$ cat config.mk
export PLATFORM = ihp-sg13g2
export DESIGN_NAME = timer_driver
export DESIGN_NICKNAME = d
export VERILOG_FILES = /design/src/rtl/timer_pkg.sv /design/src/rtl/timer_driver_prescaler.sv /design/src/rtl/timer_driver.sv
export SDC_FILE = /design/constraint.sdc
export NUM_CORES = 1
export LEC_CHECK = 0
export ABC_AREA = 1
export BUFFER_PORTS_ARGS = -buffer_cell sg13g2_buf_2
export CORE_MARGIN = 24
export CORE_UTILIZATION = 55
export DETAILED_ROUTE_END_ITERATION = 6
export PLACE_DENSITY_LB_ADDON = 0.1
export SETUP_SLACK_MARGIN = 0.15
export SYNTH_ARGS = -nofsm -noshare
export SYNTH_HDL_FRONTEND = slang
export SYNTH_SLANG_ARGS = --single-unit
$ cat constraint.sdc
create_clock -name clk -period 2.2 [get_ports clk]
set_clock_uncertainty 0.15 [all_clocks]
set_input_delay 0.66 -clock clk [delete_from_list [all_inputs] [get_ports clk]]
set_output_delay 0.66 -clock clk [all_outputs]
set_load 0.03 [all_outputs]
$ cat src/rtl/timer_pkg.sv
// timer_pkg: shared definitions for the timer driver slice.
//   - FSM state encoding used by timer_driver
//   - default values for PRESCALE / CLR_CYCLES / MAX_TICKS
//   - counter width and a saturating-increment helper
package timer_pkg;

    localparam int CNT_W = 16;

    localparam int              DEF_PRESCALE   = 5000;
    localparam int              DEF_CLR_CYCLES = 2;
    localparam logic [CNT_W-1:0] DEF_MAX_TICKS = 16'h0010;

    typedef enum logic [1:0] {
        ST_IDLE     = 2'd0,
        ST_CLEARING = 2'd1,
        ST_RUNNING  = 2'd2,
        ST_EXPIRED  = 2'd3
    } timer_state_t;

    // Increment that sticks at all-ones instead of wrapping to zero.
    function automatic logic [CNT_W-1:0] sat_inc(input logic [CNT_W-1:0] v);
        logic [CNT_W-1:0] r;
        if (v == 16'hFFFF) begin
            r = v;
        end else begin
            r = v + 16'd1;
        end
        return r;
    endfunction

endpackage

$ cat src/rtl/timer_driver_prescaler.sv
// tick_prescaler: free-running 0..PRESCALE-1 counter with a wrap strobe.
// Ports:
//   clk, reset  - clock, asynchronous active-high reset
//   clear       - synchronous clear to zero (wins over enable)
//   enable      - count while high, hold while low
//   wrap        - high in the cycle the count sits at PRESCALE-1 while enabled
module tick_prescaler
    import timer_pkg::*;
#(
    parameter int PRESCALE = DEF_PRESCALE
) (
    input  logic clk,
    input  logic reset,
    input  logic clear,
    input  logic enable,
    output logic wrap
);

    localparam logic [CNT_W-1:0] LAST = CNT_W'(PRESCALE - 1);

    logic [CNT_W-1:0] count_r;

    assign wrap = enable && (count_r == LAST);

    // Prescale counter: clear, wrap back to zero, or advance.
    always_ff @(posedge clk or posedge reset) begin
        if (reset) begin
            count_r <= {CNT_W{1'b0}};
        end else if (clear) begin
            count_r <= {CNT_W{1'b0}};
        end else if (enable) begin
            if (count_r == LAST) begin
                count_r <= {CNT_W{1'b0}};
            end else begin
                count_r <= count_r + 16'd1;
            end
        end
    end

endmodule

$ cat src/rtl/timer_driver.sv
// timer_driver: drives an external timeout counter with tick / clear pulses
// and watches its timer_reached level.
// Ports:
//   clk, reset           - clock, asynchronous active-high reset
//   start, kick, stop    - one-cycle requests (stop > start > kick)
//   timer_reached        - level from the counter, possibly asynchronous
//   tick, timer_clear    - registered pulses to the counter
//   running              - high in RUNNING
//   expired, fault       - sticky results held while in EXPIRED
//   ticks_issued         - ticks since last clear, saturating
module timer_driver
    import timer_pkg::*;
#(
    parameter int               PRESCALE   = DEF_PRESCALE,
    parameter int               CLR_CYCLES = DEF_CLR_CYCLES,
    parameter logic [CNT_W-1:0] MAX_TICKS  = DEF_MAX_TICKS
) (
    input  logic             clk,
    input  logic             reset,
    input  logic             start,
    input  logic             kick,
    input  logic             stop,
    input  logic             timer_reached,
    output logic             tick,
    output logic             timer_clear,
    output logic             running,
    output logic             expired,
    output logic             fault,
    output logic [CNT_W-1:0] ticks_issued
);

    localparam logic [3:0] CLR_LAST = 4'(CLR_CYCLES - 1);

    timer_state_t     state_r;
    logic [1:0]       sync_r;
    logic [3:0]       clr_cnt_r;
    logic [CNT_W-1:0] ticks_r;
    logic             tick_r;
    logic             timer_clear_r;
    logic             running_r;
    logic             expired_r;
    logic             fault_r;

    logic reached_s;
    logic in_run_s;
    logic fault_hit_s;
    logic go_clear_s;
    logic abort_s;
    logic presc_en_s;
    logic wrap_s;

    assign reached_s   = sync_r[1];
    assign in_run_s    = (state_r == ST_RUNNING);
    assign fault_hit_s = (ticks_r == MAX_TICKS);

    // start re-arms from any state except CLEARING; kick only restarts RUNNING.
    assign go_clear_s = (start && (state_r != ST_CLEARING)) || (kick && in_run_s);

    // Any higher-priority event in RUNNING swallows a coincident prescaler
    // wrap, so the prescaler is held cleared and never strobes that cycle.
    assign abort_s    = stop || start || kick || reached_s || fault_hit_s;
    assign presc_en_s = in_run_s && !abort_s;

    tick_prescaler #(
        .PRESCALE (PRESCALE)
    ) u_prescaler (
        .clk    (clk),
        .reset  (reset),
        .clear  (!presc_en_s),
        .enable (presc_en_s),
        .wrap   (wrap_s)
    );

    // Two-flop synchronizer for the asynchronous timer_reached level.
    always_ff @(posedge clk or posedge reset) begin
        if (reset) begin
            sync_r <= 2'b00;
        end else begin
            sync_r <= {sync_r[0], timer_reached};
        end
    end

    // Control FSM with all outputs registered alongside the state.
    always_ff @(posedge clk or posedge reset) begin
        if (reset) begin
            state_r       <= ST_IDLE;
            clr_cnt_r     <= 4'd0;
            ticks_r       <= {CNT_W{1'b0}};
            tick_r        <= 1'b0;
            timer_clear_r <= 1'b0;
            running_r     <= 1'b0;
            expired_r     <= 1'b0;
            fault_r       <= 1'b0;
        end else begin
            tick_r <= 1'b0;
            if (stop) begin
                state_r       <= ST_IDLE;
                clr_cnt_r     <= 4'd0;
                ticks_r       <= {CNT_W{1'b0}};
                timer_clear_r <= 1'b0;
                running_r     <= 1'b0;
                expired_r     <= 1'b0;
                fault_r       <= 1'b0;
            end else if (go_clear_s) begin
                state_r       <= ST_CLEARING;
                clr_cnt_r     <= 4'd0;
                ticks_r       <= {CNT_W{1'b0}};
                timer_clear_r <= 1'b1;
                running_r     <= 1'b0;
                expired_r     <= 1'b0;
                fault_r       <= 1'b0;
            end else begin
                case (state_r)
                    ST_IDLE: begin
                        timer_clear_r <= 1'b0;
                    end
                    ST_CLEARING: begin
                        if (clr_cnt_r == CLR_LAST) begin
                            state_r       <= ST_RUNNING;
                            timer_clear_r <= 1'b0;
                            running_r     <= 1'b1;
                        end else begin
                            clr_cnt_r <= clr_cnt_r + 4'd1;
                        end
                    end
                    ST_RUNNING: begin
                        if (reached_s) begin
                            state_r   <= ST_EXPIRED;
                            running_r <= 1'b0;
                            expired_r <= 1'b1;
                        end else if (fault_hit_s) begin
                            state_r   <= ST_EXPIRED;
                            running_r <= 1'b0;
                            fault_r   <= 1'b1;
                        end else if (wrap_s) begin
                            tick_r  <= 1'b1;
                            ticks_r <= sat_inc(ticks_r);
                        end
                    end
                    ST_EXPIRED: begin
                        running_r <= 1'b0;
                    end
                    default: begin
                        state_r       <= ST_IDLE;
                        timer_clear_r <= 1'b0;
                        running_r     <= 1'b0;
                        expired_r     <= 1'b0;
                        fault_r       <= 1'b0;
                    end
                endcase
            end
        end
    end

    assign tick         = tick_r;
    assign timer_clear  = timer_clear_r;
    assign running      = running_r;
    assign expired      = expired_r;
    assign fault        = fault_r;
    assign ticks_issued = ticks_r;

endmodule

$ cat ihp-sg13g2_excerpts/config.mk
# From ihp-sg13g2/config.mk (excerpt)
# The design's config.mk overrides what is set with ?=.
export DONT_USE_CELLS += \
sg13g2_lgcp_1 \
sg13g2_sighold \
sg13g2_slgcp_1 \
sg13g2_dfrbp_2
export IO_PLACER_V ?= Metal2
export IO_PLACER_H ?= Metal3
export MIN_ROUTING_LAYER    ?= Metal2
export MAX_ROUTING_LAYER    ?= Metal5
$ cat ihp-sg13g2_excerpts/tech.lef
# From ihp-sg13g2/lef/sg13g2_tech.lef (excerpt)
LAYER Metal1
  TYPE ROUTING ;
  DIRECTION HORIZONTAL ;
  PITCH 0.42 ;
  WIDTH 0.16 ;
END Metal1
LAYER Metal2
  TYPE ROUTING ;
  DIRECTION VERTICAL ;
  PITCH 0.48 ;
  WIDTH 0.20 ;
END Metal2
LAYER Metal3
  TYPE ROUTING ;
  DIRECTION HORIZONTAL ;
  PITCH 0.42 ;
  WIDTH 0.20 ;
END Metal3
LAYER Metal4
  TYPE ROUTING ;
  DIRECTION VERTICAL ;
  PITCH 0.48 ;
  WIDTH 0.20 ;
END Metal4
LAYER Metal5
  TYPE ROUTING ;
  DIRECTION HORIZONTAL ;
  PITCH 0.42 ;
  WIDTH 0.20 ;
END Metal5
# From ihp-sg13g2/lef/sg13g2_stdcell.lef (excerpt)
SITE CoreSite
  CLASS CORE ;
  SIZE 0.48 BY 3.78 ;
END CoreSite
$ cat ihp-sg13g2_excerpts/setRC.tcl
# From ihp-sg13g2/setRC.tcl (excerpt)
# Resistance in kohm and capacitance in pF, per um of wire. Final timing uses extracted values instead.
set_layer_rc -layer Metal2 -resistance 2.53519E-03 -capacitance 1.69121E-04
set_layer_rc -layer Metal3 -resistance 1.54329E-03 -capacitance 1.82832E-04
set_layer_rc -layer Metal4 -resistance 6.31424E-04 -capacitance 1.66454E-04
set_layer_rc -layer Metal5 -resistance 6.84051E-04 -capacitance 8.57431E-05
set_wire_rc -signal -resistance 2.07259E-03 -capacitance 1.73072E-04
set_wire_rc -clock -resistance 2.48603E-03 -capacitance 1.44812E-04
$ cat ihp-sg13g2_excerpts/cells.lib
/* An excerpt, not the whole library; the values are those that the flow read. It holds, for a
   selection of cell families, the type with the most total area after synthesis of the first run.
   It also covers part of the worst setup path after synthesis of the first run. Some of that path's
   arcs have their delay table, in full. Everything else is left out. */
/* ihp-sg13g2/lib/sg13g2_stdcell_typ_1p20V_25C.lib */
library (sg13g2_stdcell_typ_1p20V_25C) {
  delay_model : table_lookup;
  capacitive_load_unit (1,pf);
  leakage_power_unit : "1pW";
  time_unit : "1ns";
  voltage_unit : "1V";
  nom_temperature : 25;
  nom_voltage : 1.2;
  operating_conditions (sg13g2_stdcell_typ_1p20V_25C) {
    process : 1;
    temperature : 25;
    voltage : 1.2;
  }
  lu_table_template (TIMING_DELAY_7x7ds1) {
    variable_1 : input_net_transition;
    variable_2 : total_output_net_capacitance;
  }
  cell (sg13g2_buf_8) {
    area : 23.5872;
    pin (X) {
      direction : "output";
      function : "A";
      max_capacitance : 2.4;
      timing () {
        related_pin : "A";
        timing_sense : positive_unate;
        timing_type : combinational;
        cell_rise (TIMING_DELAY_7x7ds1) {
          index_1 ("0.0186, 0.0966, 0.174, 0.3294, 0.6408, 1.263, 2.5074");
          index_2 ("0.001, 0.1872, 0.312, 0.5184, 0.864, 1.44, 2.4");
          values ( \
            "0.0558704, 0.128711, 0.172578, 0.244419, 0.365035, 0.565099, 0.898737", \
            "0.0936785, 0.167695, 0.211413, 0.283443, 0.403843, 0.604508, 0.938082", \
            "0.118276, 0.194256, 0.23788, 0.309986, 0.430223, 0.630608, 0.964049", \
            "0.153844, 0.234287, 0.277558, 0.348997, 0.468887, 0.668695, 1.00243", \
            "0.202884, 0.292883, 0.335451, 0.406911, 0.526009, 0.725633, 1.05896", \
            "0.269509, 0.377137, 0.419155, 0.489546, 0.608051, 0.806617, 1.13888", \
            "0.359444, 0.487487, 0.536873, 0.606497, 0.725066, 0.923544, 1.25452" \
          );
        }
      }
    }
    pin (A) {
      direction : "input";
      capacitance : 0.00856578;
      rise_capacitance : 0.00870885;
      fall_capacitance : 0.00842272;
    }
  }
  cell (sg13g2_dfrbpq_1) {
    area : 48.9888;
    cell_leakage_power : 510.516;
    pin (Q) {
      direction : "output";
      function : "IQ";
      max_capacitance : 0.3;
      timing () {
        related_pin : "CLK";
        timing_sense : non_unate;
        timing_type : rising_edge;
        cell_rise (TIMING_DELAY_7x7ds1) {
          index_1 ("0.0186, 0.0966, 0.174, 0.3294, 0.6408, 1.263, 2.5074");
          index_2 ("0.001, 0.0234, 0.039, 0.0648, 0.108, 0.18, 0.3");
          values ( \
            "0.156312, 0.221556, 0.264872, 0.336742, 0.456284, 0.655461, 0.98727", \
            "0.193883, 0.259702, 0.303134, 0.374646, 0.494267, 0.693571, 1.02603", \
            "0.219552, 0.28525, 0.328671, 0.400172, 0.519756, 0.718981, 1.05283", \
            "0.258003, 0.323679, 0.367198, 0.438686, 0.558207, 0.75734, 1.0894", \
            "0.313349, 0.378983, 0.422406, 0.494019, 0.613563, 0.812697, 1.14462", \
            "0.389671, 0.455303, 0.498808, 0.570266, 0.689911, 0.889149, 1.22102", \
            "0.492522, 0.55849, 0.601935, 0.673454, 0.793027, 0.992345, 1.32417" \
          );
        }
      }
    }
    pin (CLK) {
      direction : "input";
      capacitance : 0.00276968;
      rise_capacitance : 0.00296935;
      fall_capacitance : 0.00253673;
    }
    pin (D) {
      direction : "input";
      capacitance : 0.00141962;
      rise_capacitance : 0.00140953;
      fall_capacitance : 0.00142972;
    }
    pin (RESET_B) {
      direction : "input";
      capacitance : 0.00508666;
      rise_capacitance : 0.00509659;
      fall_capacitance : 0.00507838;
    }
    ff (IQ,IQN) {
      clear : "RESET_B'";
      clocked_on : "CLK";
      next_state : "D";
    }
  }
  cell (sg13g2_inv_1) {
    area : 5.4432;
    cell_leakage_power : 63.0032;
    pin (Y) {
      direction : "output";
      function : "!(A)";
      max_capacitance : 0.3;
    }
    pin (A) {
      direction : "input";
      capacitance : 0.00286745;
      rise_capacitance : 0.0029192;
      fall_capacitance : 0.00281571;
    }
  }
  cell (sg13g2_nand2_1) {
    area : 7.2576;
    cell_leakage_power : 81.2456;
    pin (Y) {
      direction : "output";
      function : "!(A*B)";
      max_capacitance : 0.3;
    }
    pin (A) {
      direction : "input";
      capacitance : 0.00288593;
      rise_capacitance : 0.00292764;
      fall_capacitance : 0.00284422;
    }
    pin (B) {
      direction : "input";
      capacitance : 0.00297812;
      rise_capacitance : 0.00309603;
      fall_capacitance : 0.0028602;
    }
  }
  cell (sg13g2_nand3_1) {
    area : 9.072;
    pin (Y) {
      direction : "output";
      function : "!(A*B*C)";
      max_capacitance : 0.3;
      timing () {
        related_pin : "A";
        timing_sense : negative_unate;
        timing_type : combinational;
        cell_fall (TIMING_DELAY_7x7ds1) {
          index_1 ("0.0186, 0.0966, 0.174, 0.3294, 0.6408, 1.263, 2.5074");
          index_2 ("0.001, 0.0234, 0.039, 0.0648, 0.108, 0.18, 0.3");
          values ( \
            "0.0439296, 0.180243, 0.273306, 0.426913, 0.684112, 1.11264, 1.82685", \
            "0.0694206, 0.217081, 0.310674, 0.464647, 0.722055, 1.15111, 1.86538", \
            "0.0856332, 0.252329, 0.347774, 0.502035, 0.759518, 1.18809, 1.90242", \
            "0.108146, 0.311207, 0.416124, 0.575859, 0.834069, 1.2623, 1.97746", \
            "0.140848, 0.401689, 0.527262, 0.708536, 0.98259, 1.41476, 2.12781", \
            "0.187646, 0.531913, 0.692326, 0.915855, 1.23504, 1.70455, 2.43509", \
            "0.254861, 0.712685, 0.926169, 1.21319, 1.61689, 2.17871, 2.99382" \
          );
        }
      }
    }
    pin (A) {
      direction : "input";
      capacitance : 0.00287977;
      rise_capacitance : 0.00291574;
      fall_capacitance : 0.0028438;
    }
    pin (B) {
      direction : "input";
      capacitance : 0.00300949;
      rise_capacitance : 0.00311491;
      fall_capacitance : 0.00290407;
    }
    pin (C) {
      direction : "input";
      capacitance : 0.00297917;
      rise_capacitance : 0.00310025;
      fall_capacitance : 0.00285809;
    }
  }
  cell (sg13g2_nor2_1) {
    area : 7.2576;
    cell_leakage_power : 82.9235;
    pin (Y) {
      direction : "output";
      function : "!(A+B)";
      max_capacitance : 0.3;
    }
    pin (A) {
      direction : "input";
      capacitance : 0.00304068;
      rise_capacitance : 0.00301218;
      fall_capacitance : 0.00306918;
    }
    pin (B) {
      direction : "input";
      capacitance : 0.00291906;
      rise_capacitance : 0.00299277;
      fall_capacitance : 0.00284534;
    }
  }
}
# --- After elaboration in Yosys (flattened, before gate mapping) ---
# Index checks and enable logic that the tools add are counted.
totals:
  register_bits: 45
  wordCells: 97
classes:
  add_sub_neg: 3
  n_eq_ne: 14
  n_mux: 44
  n_reduce_logical: 26
op_table:
  columns: ["op", "n"]
  rows:
  - ["$mux 16", 9]
  - ["$add 16x1->16 const B", 2]
  - ["$mux 1", 23]
  - ["$eq 16x13->1 const B", 1]
  - ["$eq 16x16->1 const B", 1]
  - ["$eq 16x5->1 const B", 1]
  - ["$mux 4", 4]
  - ["$reduce_bool 3->1", 5]
  - ["$mux 2", 5]
  - ["$reduce_and 3->1", 3]
  - ["$reduce_bool 4->1", 2]
  - ["$ne 3x2->1 const B", 2]
  - ["$ne 3x3->1 const B", 2]
  - ["$reduce_and 2->1", 3]
  - ["$logic_or 1x1->1", 5]
  - ["$ne 5x3->1 const B", 1]
  - ["$reduce_and 5->1", 1]
  - ["$reduce_bool 5->1", 1]
  - ["$add 4x1->4 const B", 1]
  - ["$eq 2x2->1 const B", 2]
  - ["$eq 4x1->1 const B", 1]
  - ["$logic_and 1x1->1", 4]
  - ["$ne 4x4->1 const B", 1]
  - ["$pmux 2 s2", 1]
  - ["6 further kinds", 6]

# --- Depth between registers and ports, before layout ---
# Gate-level depths: netlist of the first run.
logic_depth:
  depth_word: 13
  ltp_mapped: 12

# --- Hierarchy ---
# A second synthesis of the first run with hierarchy kept.
unflattened:
  cells_unflattened: 301
  hier_area_um2: 4412.6
by_module_without_submodules:
  columns: ["module", "n_inst", "cells_each", "area_each_um2", "seq_area_each_um2"]
  rows:
  - ["timer_driver", 1, 193, 2870.4, 1420.7]
  - ["tick_prescaler", 1, 108, 1542.2, 783.8]

# --- Worst setup path before layout of the first run ---
# Ideal clock, no wire load.
synth_timing:
  path_type: "register to register"
  start: "register ticks_r[0], in the netlist ticks_issued[0]"
  end: "register ticks_r[10], in the netlist ticks_issued[10]"
  t_arrival_ps: 1612
  required_time_ps: 1930
  setup_slack_ps: 318
  stages_incl_launch_ff: 12
  synth_period_minus_slack_ps: 1882
  path_cell_list: "dfrbpq_1 nand2_2 nor3_2 nand4_1 nor3_2 nand4_1 nor3_2 nand3_1 nand2_2 buf_8 nand3_1 nand2_1"
synth_between:
  elab_chain_len: 8
synth_rtl:
  columns: ["item", "line_no", "source"]
  rows:
  - ["from (decl)", "timer_driver.sv:37", "logic [CNT_W-1:0] ticks_r;"]
  - ["from (signal assigned)", "timer_driver.sv:88", "ticks_r <= {CNT_W{1'b0}};"]
  - ["from (signal assigned)", "timer_driver.sv:99", "ticks_r <= {CNT_W{1'b0}};"]
  - ["from (signal assigned)", "timer_driver.sv:107", "ticks_r <= {CNT_W{1'b0}};"]
  - ["$add 16x1->16", "timer_pkg.sv:26", "r = v + 16'd1;"]
  - ["$mux 16", "timer_pkg.sv:23", "if (v == 16'hFFFF) begin"]
  - ["$mux 16", "timer_driver.sv:135", "end else if (wrap_s) begin"]
  - ["$mux 16", "timer_driver.sv:131", "end else if (fault_hit_s) begin"]
  - ["$mux 16", "timer_driver.sv:127", "if (reached_s) begin"]
  - ["$mux 16", "timer_driver.sv:113", "case (state_r)"]
  - ["$mux 16", "timer_driver.sv:104", "end else if (go_clear_s) begin"]
  - ["$mux 16", "timer_driver.sv:96", "if (stop) begin"]
# Several ways; a longest one is shown, not always the timed one. The select of a mux whose other input is x is not followed.
# A chain may end at the register's enable or synchronous reset.

# --- Worst setup path after layout of the first run ---
layout_timing:
  start: "register u_prescaler.count_r[0]"
  end: "register u_prescaler.count_r[15]"
layout_between:
  elab_chain_len: 3
layout_rtl:
  columns: ["item", "line_no", "source"]
  rows:
  - ["from (decl)", "timer_driver_prescaler.sv:21", "logic [CNT_W-1:0] count_r;"]
  - ["from (signal assigned)", "timer_driver_prescaler.sv:28", "count_r <= {CNT_W{1'b0}};"]
  - ["from (signal assigned)", "timer_driver_prescaler.sv:30", "count_r <= {CNT_W{1'b0}};"]
  - ["from (signal assigned)", "timer_driver_prescaler.sv:33", "count_r <= {CNT_W{1'b0}};"]
  - ["$add 16x1->16 / $eq 16x13->1 (equally long branches)", "timer_driver_prescaler.sv:35, timer_driver_prescaler.sv:32", null]
  - ["$mux 16 *", "timer_driver_prescaler.sv:32", "if (count_r == LAST) begin"]
  - ["$mux 16 *", "timer_driver_prescaler.sv:29", "end else if (clear) begin"]
# Every way passes the cells marked *; elsewhere a longest branch is shown, timed or not.

# --- Use of the excerpt's cells after synthesis of the first run ---
synth_cells_by_type:
  columns: ["cell_type", "n", "total_area_um2"]
  rows:
  - ["dfrbpq_1", 45, 2204.5]
  - ["nand2_1", 43, 312.1]
  - ["nor2_1", 35, 254.0]
  - ["inv_1", 38, 206.8]
  - ["nand3_1", 20, 181.4]
  - ["buf_8", 1, 23.6]
  - ["other types (16)", 91, 941.7]
  - ["total", 273, 4124.1]

# --- Worst setup path after synthesis of the first run, arc by arc ---
# Ideal clock, no wire load.
synth_path_start:
  path_type: "register to register"
  launch_clock_arrival_ns: 0.0000
synth_arcs:
  columns: ["cell_type", "arc", "edge_in_out", "in_slew_ns", "fanout", "load_pF", "cell_delay_ns", "t_out_ns"]
  rows:
  - ["dfrbpq_1", "CLK -> Q", "rise -> rise", 0.0000, 4, 0.0420, 0.2641, 0.2641]
  - ["nand2_2", "B -> Y", "rise -> fall", 0.1776, 4, 0.0165, 0.1158, 0.3799]
  - ["nor3_2", "C -> Y", "fall -> rise", 0.0850, 3, 0.0088, 0.1020, 0.4819]
  - ["nand4_1", "A -> Y", "rise -> fall", 0.0998, 4, 0.0140, 0.1925, 0.6744]
  - ["nor3_2", "C -> Y", "fall -> rise", 0.1980, 5, 0.0168, 0.1679, 0.8424]
  - ["nand4_1", "A -> Y", "rise -> fall", 0.1612, 4, 0.0132, 0.2068, 1.0492]
  - ["nor3_2", "C -> Y", "fall -> rise", 0.1924, 2, 0.0059, 0.1112, 1.1604]
  - ["nand3_1", "A -> Y", "rise -> fall", 0.0990, 4, 0.0134, 0.1521, 1.3124]
  - ["nand2_2", "A -> Y", "fall -> rise", 0.1470, 7, 0.0262, 0.1034, 1.4158]
  - ["buf_8", "A -> X", "rise -> rise", 0.0843, 10, 0.0292, 0.0989, 1.5147]
  - ["nand3_1", "A -> Y", "rise -> fall", 0.0308, 1, 0.0028, 0.0593, 1.5740]
  - ["nand2_1", "A -> Y", "fall -> rise", 0.0700, 1, 0.0014, 0.0380, 1.6120]
synth_capture:
  t_arrival_ns: 1.6120
  required_time_ns: 1.9299
  setup_slack_ns: 0.3180

==> results of run 1 <==
==> logic make-up after synthesis <==
| logic type | share of synthesized area [%] |
|---|---|
| flip-flops | 53.5 |
| XOR/XNOR | 2.11 |
| AND/OR/NAND/NOR | 34.9 |
| AO/OA/AOI/OAI | 3.26 |
| buffers and inverters | 6.29 |
==> stage by stage <==
stage               power [mW]  instances  instance area (µm²)
detailed placement        1.29        315                 4460
floorplan                 1.25        273                 4120
finish                    1.61        329                 4650
global route              1.67        329                 4650
global placement          1.29        315                 4460
CTS                       1.62        327                 4610
==> cell usage in the layout (no fill, tap or decap), types with 5 or more instances in the layout <==
master    Yosys  final
nand4_1      18     18
inv_1        38     41
buf_1         4     20
nor4_1        9      8
nand3_1      20     20
xnor2_1       5      5
buf_4         0      9
buf_2         0     29
nor2_1       35     35
nand2_1      43     42
dfrbpq_1     45     45
a21oi_1       5      5
nor3_1       20     19
o21ai_1       7      7
nand2b_1      7      7
==> critical path: cells and delay by family, from the launching register on <==
family	cells	cell delay [ps]
and+or+nand+nor	12	1340
DFF	1	210
==> path summary, 6_finish.rpt <==
check,startpoint,slack (ps),depth (start not counted),to
worst max-delay path,u_prescaler.count_r[0],360,12,u_prescaler.count_r[15]
worst min-delay path,sync_r[0],50,0,sync_r[1]
min in group asynchronous,reset,530,2,timer_clear
max in group asynchronous,reset,930,4,u_prescaler.count_r[11]
worst max register to register,u_prescaler.count_r[0],360,12,u_prescaler.count_r[15]
worst min register to register,sync_r[0],50,0,sync_r[1]
==> synthesized netlist by cell type <==
master | instances | area share, %
nor2b_1 | 3 | 0.66
nand4_1 | 18 | 4.8
nand2b_1 | 7 | 1.5
nor3_1 | 20 | 4.4
nor2b_2 | 1 | 0.31
nor3_2 | 3 | 1.2
nand3_1 | 20 | 4.4
xnor2_1 | 5 | 1.8
dfrbpq_1 | 45 | 53
and2_1 | 2 | 0.44
nand2_2 | 3 | 0.79
a21o_1 | 2 | 0.62
nor4_1 | 9 | 2.4
xor2_1 | 1 | 0.35
a21oi_1 | 5 | 1.1
buf_1 | 4 | 0.70
and3_1 | 1 | 0.31
o21ai_1 | 7 | 1.5
buf_8 | 1 | 0.57
inv_1 | 38 | 5.0
nand2_1 | 43 | 7.6
nor2_1 | 35 | 6.2
==> repair_timing <==
item                       in CTS  in global routing
setup buffers                   0                  2
gates resized for setup         0                  4
setup endpoints to repair       0                 13
==> layout make-up <==
type | instances | share of cell area [%]
inverter | 38 | 4.45
clock buffer | 9 | 2.81
multi-input combinational | 185 | 36.2
timing repair buffer | 49 | 8.78
sequential | 45 | 47.4
clock inverter | 3 | 0.351
==> power by group <==
| group | switching [mW] | internal [mW] |
|---|---|---|
| combinational | 0.0871 | 0.0364 |
| sequential | 0.0107 | 1.14 |
| clock | 0.178 | 0.154 |
| total | 0.275 | 1.33 |
==> state kept, by name (all words and copies together) (netlist names) <==
name                 flops
ticks_issued            16
u_prescaler.count_r     16
clr_cnt_r                4
state_r                  2
sync_r                   2
expired                  1
fault                    1
running                  1
tick                     1
timer_clear              1
==> per-layer routing <==
metal	vias to the layer above	share of wire (%)	routed length, µm	GRT usage [%]
Metal1	1051	-	-	-
Metal5	-	0	0	0
Metal3	16	47	3070	8.54
Metal4	0	1.5	96	0
Metal2	835	52	3430	12.9
==> results.toml, run 1 <==
[clocking]
hold_buffers = 0
clkTransAtPathRegs_ps = 50
cts_tree = "done"
cts_root_buffer = "buf_4"
cts_made_buffers = 9
clkLatencyLatePin_ps = 230
htreeDepth = 3
clock_sinks = 45
cts_buffer_depth = 2

[cells_and_area]
num_antenna_cells = 0
nFillCells = 378
post-route-util_pct = 64.7
multi_input_area_um2 = 1680
synthToLayoutAreaGrowth_pct = 12.7
seqCellArea_um2 = 2200
finalNetCount = 334
drive_above_1_share_pct = 14.6

[global_routing]
grt_use_total_pct = 5.24
grt_pass1_wl_mm = 10.7
grt_max_degree = 9
antenna_found_initial = 0
grt.overflow.total = 0
grt_pass1_vias = 1873

[run]
cap_violations = 0

[floorplan]
initial_utilization_pct = 57.4
die_area_um2 = 18100
chipHeight_um = 135
core_area_um2 = 7190
taps = 0
die-width_um = 135
rows = 22
pin_count = 27

[pwr]
p_per_area_nw_per_um2 = 346
vdd_drop_max_v = 0.00744
p_leak_nw = 177

[routing]
wl_mm = 6.60
drt-pass1-iter-count = 4
wl_per_cell_um = 20.1
drc = 0
ant_nets = 0
via_per_inst = 5.78
vias = 1902
drtIter0Drc = 108

[worst_setup_path]
critPathMaxFanout = 5
cp_common_cell = "nand2_1"
required_ps = 2150
crit_slowest_cell = "dfrbpq_1"
critical_path_class = "flip-flop to flip-flop"
critPathLaunchType = "flip-flop"
crit_path_cell_trace = "nand2_2, nor2b_2, nand2_1, nor3_1, nand2_1, nor3_2, nand2_2, nor4_2, nand2_1, nor2b_1, nor2_1, nor3_1"
critPathMaxStageDelay_ps = 210
cp.arrival_ps = 1790
worstSetupEndpointType = "flip-flop"

[timing]
final.min_clock_period_ps = 1840
worst_pin_slew_ps = 220
max_freq_mhz = 543
whs_ps = 52.7
drv_fanout = 0
setup_slack_ps = 360
hold_viol = 0
finalSetupTns_ps = 0
setup_viol_count_final = 0
slew_viol_final = 0
rsz0062_at_grt = "no"
relSlewSlack_pct = 91.2
fin_crit_sh_pct = 83.6

[synth]
yosysUniqueCellTypes = 22
synth_nets = 279
postSynthAreaPerCell_um2 = 15.1
ys_seq_area_share_pct = 53.5
synth_warnings = 1
synth_cells = 273
syn-cell-area_um2 = 4120
ys_ff_latch = 45

[place]
gp_congestion = 0.510
hpwlAfterDp_mm = 5.16
port_buffers = 26
dp_slack_ps = 188

[outcome]
status = "completed"

[hold_path]
hold_path.class = "flip-flop to flip-flop"
Note: power is estimated with default switching activity, not from simulation.
==> inputs of run 2 (changes only) <==
ABC_AREA = 0   (was 1)
clock period = 1.9 ns   (was 2.2 ns; I/O delays follow)
==> run 2 against run 1 <==
Compared with the run above: non-clock buffer count down 2; total power up 7.8%; cell count down 7.3%; count of clock-buffer cells in the layout unchanged; die area up 1.8%; area after synthesis up 2.8%.
==> results.toml, run 2 <==
[worst_setup_path]
reg2regPathDepth = 6
r2r-start = "ticks_issued[2]"
required_ps = 1860
critical_path_class = "input pin to flip-flop"
reg2reg_slack_ps = 320
worstSetupEndpointType = "flip-flop"
cp.arrival_ps = 1590
critPathLaunchType = "input pin"
crit_path_start = "stop"
critPathMaxFanout = 6
reg2reg_to = "state_r[0]"

[global_routing]
grt_pass1_wl_mm = 11.6
grt_use_total_pct = 5.63
grt_max_degree = 9
grt_pass1_vias = 1909
antenna_found_initial = 0
grt.overflow.total = 0

[routing]
ant_nets = 0
drtIter0Drc = 167
wl_mm = 7.09
wl_metal4_um = 111
route.metal3.wl_mm = 3.09
wl_per_cell_um = 23.2
via_per_inst = 6.05
vias = 1846
drc = 0
wl_metal2_mm = 3.88
drt-pass1-iter-count = 4

[synth]
postSynthAreaPerCell_um2 = 16.8
synth_compound_area_share_pct = 10.9
synth_cells = 252
synth_comb_area_leader = "simple AND/OR/NAND/NOR gates"
yosys.area_share.simple_pct = 26.0
synthDominantCellAreaShare_pct = 52.0
synth_warnings = 1
syn-cell-area_um2 = 4240
yosys.area.top_type = "dfrbpq_1"
synth_xor_area_share_pct = 7.19
synthTopCellsByArea = "dfrbpq_1 52%, nor2_1 6.0%, a21o_1 4.5%, xor2_1 4.1%, nand2_1 3.9%"
synth.most_common_cell = "dfrbpq_1"
synth_mux_area_share_pct = 0
yosysUniqueCellTypes = 30
synth_commonest_cells = "45 x dfrbpq_1, 35 x nor2_1, 23 x nand2_1"
synth_nets = 258
ys_ff_latch = 45
ys_seq_area_share_pct = 52.0
synth_flop_cell = "dfrbpq_1"

[timing]
slew_viol_final = 0
setup_slack_ps = 273
max_freq_mhz = 615
finalSetupTns_ps = 0
whs_ps = 59.4
fin_crit_sh_pct = 85.6
hold_viol = 0
worst_pin_slew_ps = 398
setup_viol_count_final = 0
relSlewSlack_pct = 84.1
drv_fanout = 0
final.min_clock_period_ps = 1630
rsz0062_at_grt = "no"

[floorplan]
initial_utilization_pct = 58.4
chipHeight_um = 136
taps = 0
pin_count = 27
rows = 22
die_area_um2 = 18400
core_area_um2 = 7260
die-width_um = 136

[pwr]
power_mw = 1.73
p_leak_nw = 179
p_per_area_nw_per_um2 = 369
vdd_drop_max_v = 0.00418

[clocking]
cts_made_buffers = 9
clock_sinks = 45
cts_buffer_depth = 2
cts_tree = "done"
cts_root_buffer = "buf_4"
postCtsSetupBuffers = 0
clkLatencyLatePin_ps = 230
clkTransAtPathRegs_ps = 50
htreeDepth = 3
cts_resized = 0
hold_buffers = 0

[cells_and_area]
final_cell_mix = "45 x dfrbpq_1, 35 x nor2_1, 31 x buf_2, 23 x nand2_1, 17 x a21oi_1"
synthToLayoutAreaGrowth_pct = 10.7
multi_input_area_um2 = 1870
final_common_cell = "dfrbpq_1"
nFillCells = 372
drive_above_1_share_pct = 15.4
num_antenna_cells = 0
seqCellArea_um2 = 2200
finalNetCount = 310

[place]
hpwlAfterDp_mm = 5.38
port_buffers = 26
gp_congestion = 0.468
dp_slack_ps = 45.5

[hold_path]
min_delay_path_depth = 0
holdCritStartpoint = "sync_r[0]"
holdPathEnd = "sync_r[1]"
hold_path.class = "flip-flop to flip-flop"

[outcome]
status = "completed"

[run]
cap_violations = 0
[run 2: cell types whose count changed after synthesis, sizes merged, moves of 3 or more]
| cell | previous run | this run |
|---|---|---|
| nand3 | 20 | 9 |
| o21ai | 7 | 10 |
| inv | 38 | 13 |
| nor3 | 23 | 6 |
| nor4 | 9 | 6 |
| a21o | 2 | 15 |
| or2 | 0 | 7 |
| xor2 | 1 | 12 |
| nand4 | 18 | 11 |
| a21oi | 5 | 17 |
| nand2 | 46 | 23 |
| nand2b | 7 | 12 |
| xnor2 | 5 | 9 |
[run 2: final cells by class]
cell class	count	share of cell area, %
clock buffers	9	2.78
clock inverters	3	0.348
flip-flops and latches	45	46.9
repair buffers	47	8.62
inverters	13	1.51
multi-input cells	188	39.8
[run 2: how the worst max path moves through the flow]
stage,slack [ps],cells past startpoint,end
2_1_floorplan,190,1,clr_cnt_r[0]
3_3_place_gp,90,8,ticks_issued[12]
3_5_place_dp,50,8,ticks_issued[0]
4_1_cts,270,7,ticks_issued[2]
5_1_grt,210,6,state_r[0]
6_report,270,8,ticks_issued[13]
[run 2: logic make-up after synthesis]
group | Yosys count
AO/OA/AOI/OAI | 44
XOR/XNOR | 21
AND/OR/NAND/NOR | 123
buffers and inverters | 19
flip-flops | 45
[run 2: worst max-delay path: stages]
cell and delay [ps]:
buf_2 80, nor3_1 110, and3_1 180, and2_1 110
nand4_1 190, buf_1 180, a21oi_1 90, a21o_1 80
[run 2: routing by layer]
layer	GRT usage, %	share of wire, %
Metal5	0	0
Metal4	0	1.6
Metal3	8.65	44
Metal2	14.6	55
[run 2: stage by stage]
step	utilization [%]	cells	area, µm²
after floorplan	-	252	4240
after global placement	62.5	292	4540
after detailed placement	62.5	292	4540
after CTS	64.5	304	4690
after global routing	64.6	305	4700
final	64.6	305	4700
[run 2: power by group]
part	switching [mW]	total [mW]	internal, mW
sequential	0.00582	1.29	1.29
combinational	0.0391	0.0612	0.0221
clock	0.200	0.379	0.179
total	0.245	1.73	1.49
==> inputs of run 3 (changes only) <==
clock period = 1.8 ns   (was 1.9 ns; I/O delays follow)
==> run 3 against run 2 <==
Compared with the run above: first-iteration DRC count decreased by 42%; largest cell class unchanged; sequential power increased by 5%; critical path depth decreased by 1; routed wire length increased by 1.9%; cell count increased by 2.0%; count of clock-buffer cells in the layout unchanged; via count increased by 0.98%; final area increased by 1.2%; register-to-register slack got worse by 80 ps.
==> results.toml, run 3 (synthesis results as in run 2) <==
[floorplan]
initial_utilization_pct = 58.4
chipHeight_um = 136
taps = 0
die-width_um = 136
die_area_um2 = 18400
rows = 22
core_area_um2 = 7260
pin_count = 27

[global_routing]
grt_pass1_wl_mm = 11.6
grt_use_total_pct = 5.67
grt_max_degree = 9
grt_pass1_vias = 1912
grt.overflow.total = 0
antenna_found_initial = 0

[cells_and_area]
final_common_cell = "dfrbpq_1"
synthToLayoutAreaGrowth_pct = 12.0
drive_above_1_share_pct = 15.4
num_antenna_cells = 0
finalNetCount = 316
final_cell_mix = "45 x dfrbpq_1, 35 x nor2_1, 31 x buf_2, 23 x nand2_1, 21 x buf_1"

[routing]
drt-pass1-iter-count = 4
vias = 1864
drtIter0Drc = 97
wl_mm = 7.22
ant_nets = 0
drc = 0
route.metal3.wl_mm = 2.97
wl_metal4_um = 162
wl_per_cell_um = 23.2
wl_metal2_mm = 4.09
via_per_inst = 5.99

[hold_path]
holdPathEnd = "sync_r[1]"
hold_path.class = "flip-flop to flip-flop"
min_delay_path_depth = 0
holdCritStartpoint = "sync_r[0]"

[timing]
rsz0062_at_grt = "no"
worst_pin_slew_ps = 374
hold_viol = 0
finalSetupTns_ps = 0
final.min_clock_period_ps = 1560
setup_slack_ps = 244
relSlewSlack_pct = 85.1
max_freq_mhz = 643
setup_viol_count_final = 0
drv_fanout = 0
fin_crit_sh_pct = 86.4
slew_viol_final = 0

[place]
dp_slack_ps = 31.9
gp_congestion = 0.459
hpwlAfterDp_mm = 5.33
port_buffers = 26

[worst_setup_path]
critical_path_class = "flip-flop to flip-flop"
r2r-start = "ticks_issued[8]"
reg2reg_slack_ps = 240
critPathLaunchType = "flip-flop"
critPathMaxFanout = 7
worstSetupEndpointType = "flip-flop"
cp.arrival_ps = 1520
reg2regPathDepth = 7
reg2reg_to = "ticks_issued[14]"
required_ps = 1770

[outcome]
status = "completed"

[clocking]
clock_sinks = 45
htreeDepth = 3
clkLatencyLatePin_ps = 240
cts_made_buffers = 9
cts_buffer_depth = 2
clkTransAtPathRegs_ps = 50
cts_tree = "done"
cts_root_buffer = "buf_4"

[pwr]
p_leak_nw = 179
vdd_drop_max_v = 0.00267
p_per_area_nw_per_um2 = 388

[run]
cap_violations = 0
[run 3: power breakdown]
part / total (mW) / switching (mW) / internal (mW)
clock: 0.411 / 0.222 / 0.189
sequential: 1.36 / 0.00631 / 1.36
combinational: 0.0666 / 0.0417 / 0.0249
[run 3: worst max path at each step]
stage	start	endpoint	slack (ps)	depth (start not counted)
6_report	ticks_issued[8]	ticks_issued[14]	240	7
5_1_grt	ticks_issued[8]	ticks_issued[14]	160	7
4_1_cts	ticks_issued[2]	ticks_issued[1]	160	8
3_5_place_dp	stop	ticks_issued[1]	30	8
3_3_place_gp	stop	ticks_issued[13]	80	8
2_1_floorplan	stop	ticks_issued[1]	170	7
[run 3: per-stage QoR]
step           cells  area (µm²)  util, %  hold slack, ps  power [mW]
6_report         311        4750     65.4            55.8        1.84
3_5_place_dp     293        4560     62.7            47.2        1.45
3_3_place_gp     293        4560     62.7            48.1        1.45
5_1_grt          311        4750     65.4            62.5        1.89
2_1_floorplan    252        4240        -            33.6        1.43
4_1_cts          305        4700     64.7            57.9        1.85
[run 3: metal layers]
layer | track usage (%) | up-vias | part of all wire (%)
Metal3 | 8.51 | 28 | 41
Metal1 | - | 1010 | -
Metal4 | 0 | 0 | 2.2
Metal5 | 0 | - | 0
Metal2 | 14.9 | 826 | 57
[run 3: timing repair]
action | CTS | global route
hold buffers | 0 | 0
setup buffers | 0 | 6
resized for setup | 0 | 0
setup endpoints to repair | 0 | 22
[run 3: area by class of cell]
| cell class | count | area [µm²] |
|---|---|---|
| Clock buffer | 9 | 131 |
| Clock inverter | 3 | 16.3 |
| Fill cell | 368 | 2510 |
| Inverter | 13 | 72.6 |
| Multi-Input combinational cell | 188 | 1870 |
| Sequential cell | 45 | 2200 |
| Timing Repair Buffer | 53 | 457 |
[run 3: critical path: stages (launching register included)]
cell and delay (ps):
dfrbpq_1 200, buf_1 160, nand4_1 170, nor3_1 300, and2_1 190, nand3b_1 90, a21oi_1 90, a21o_1 80
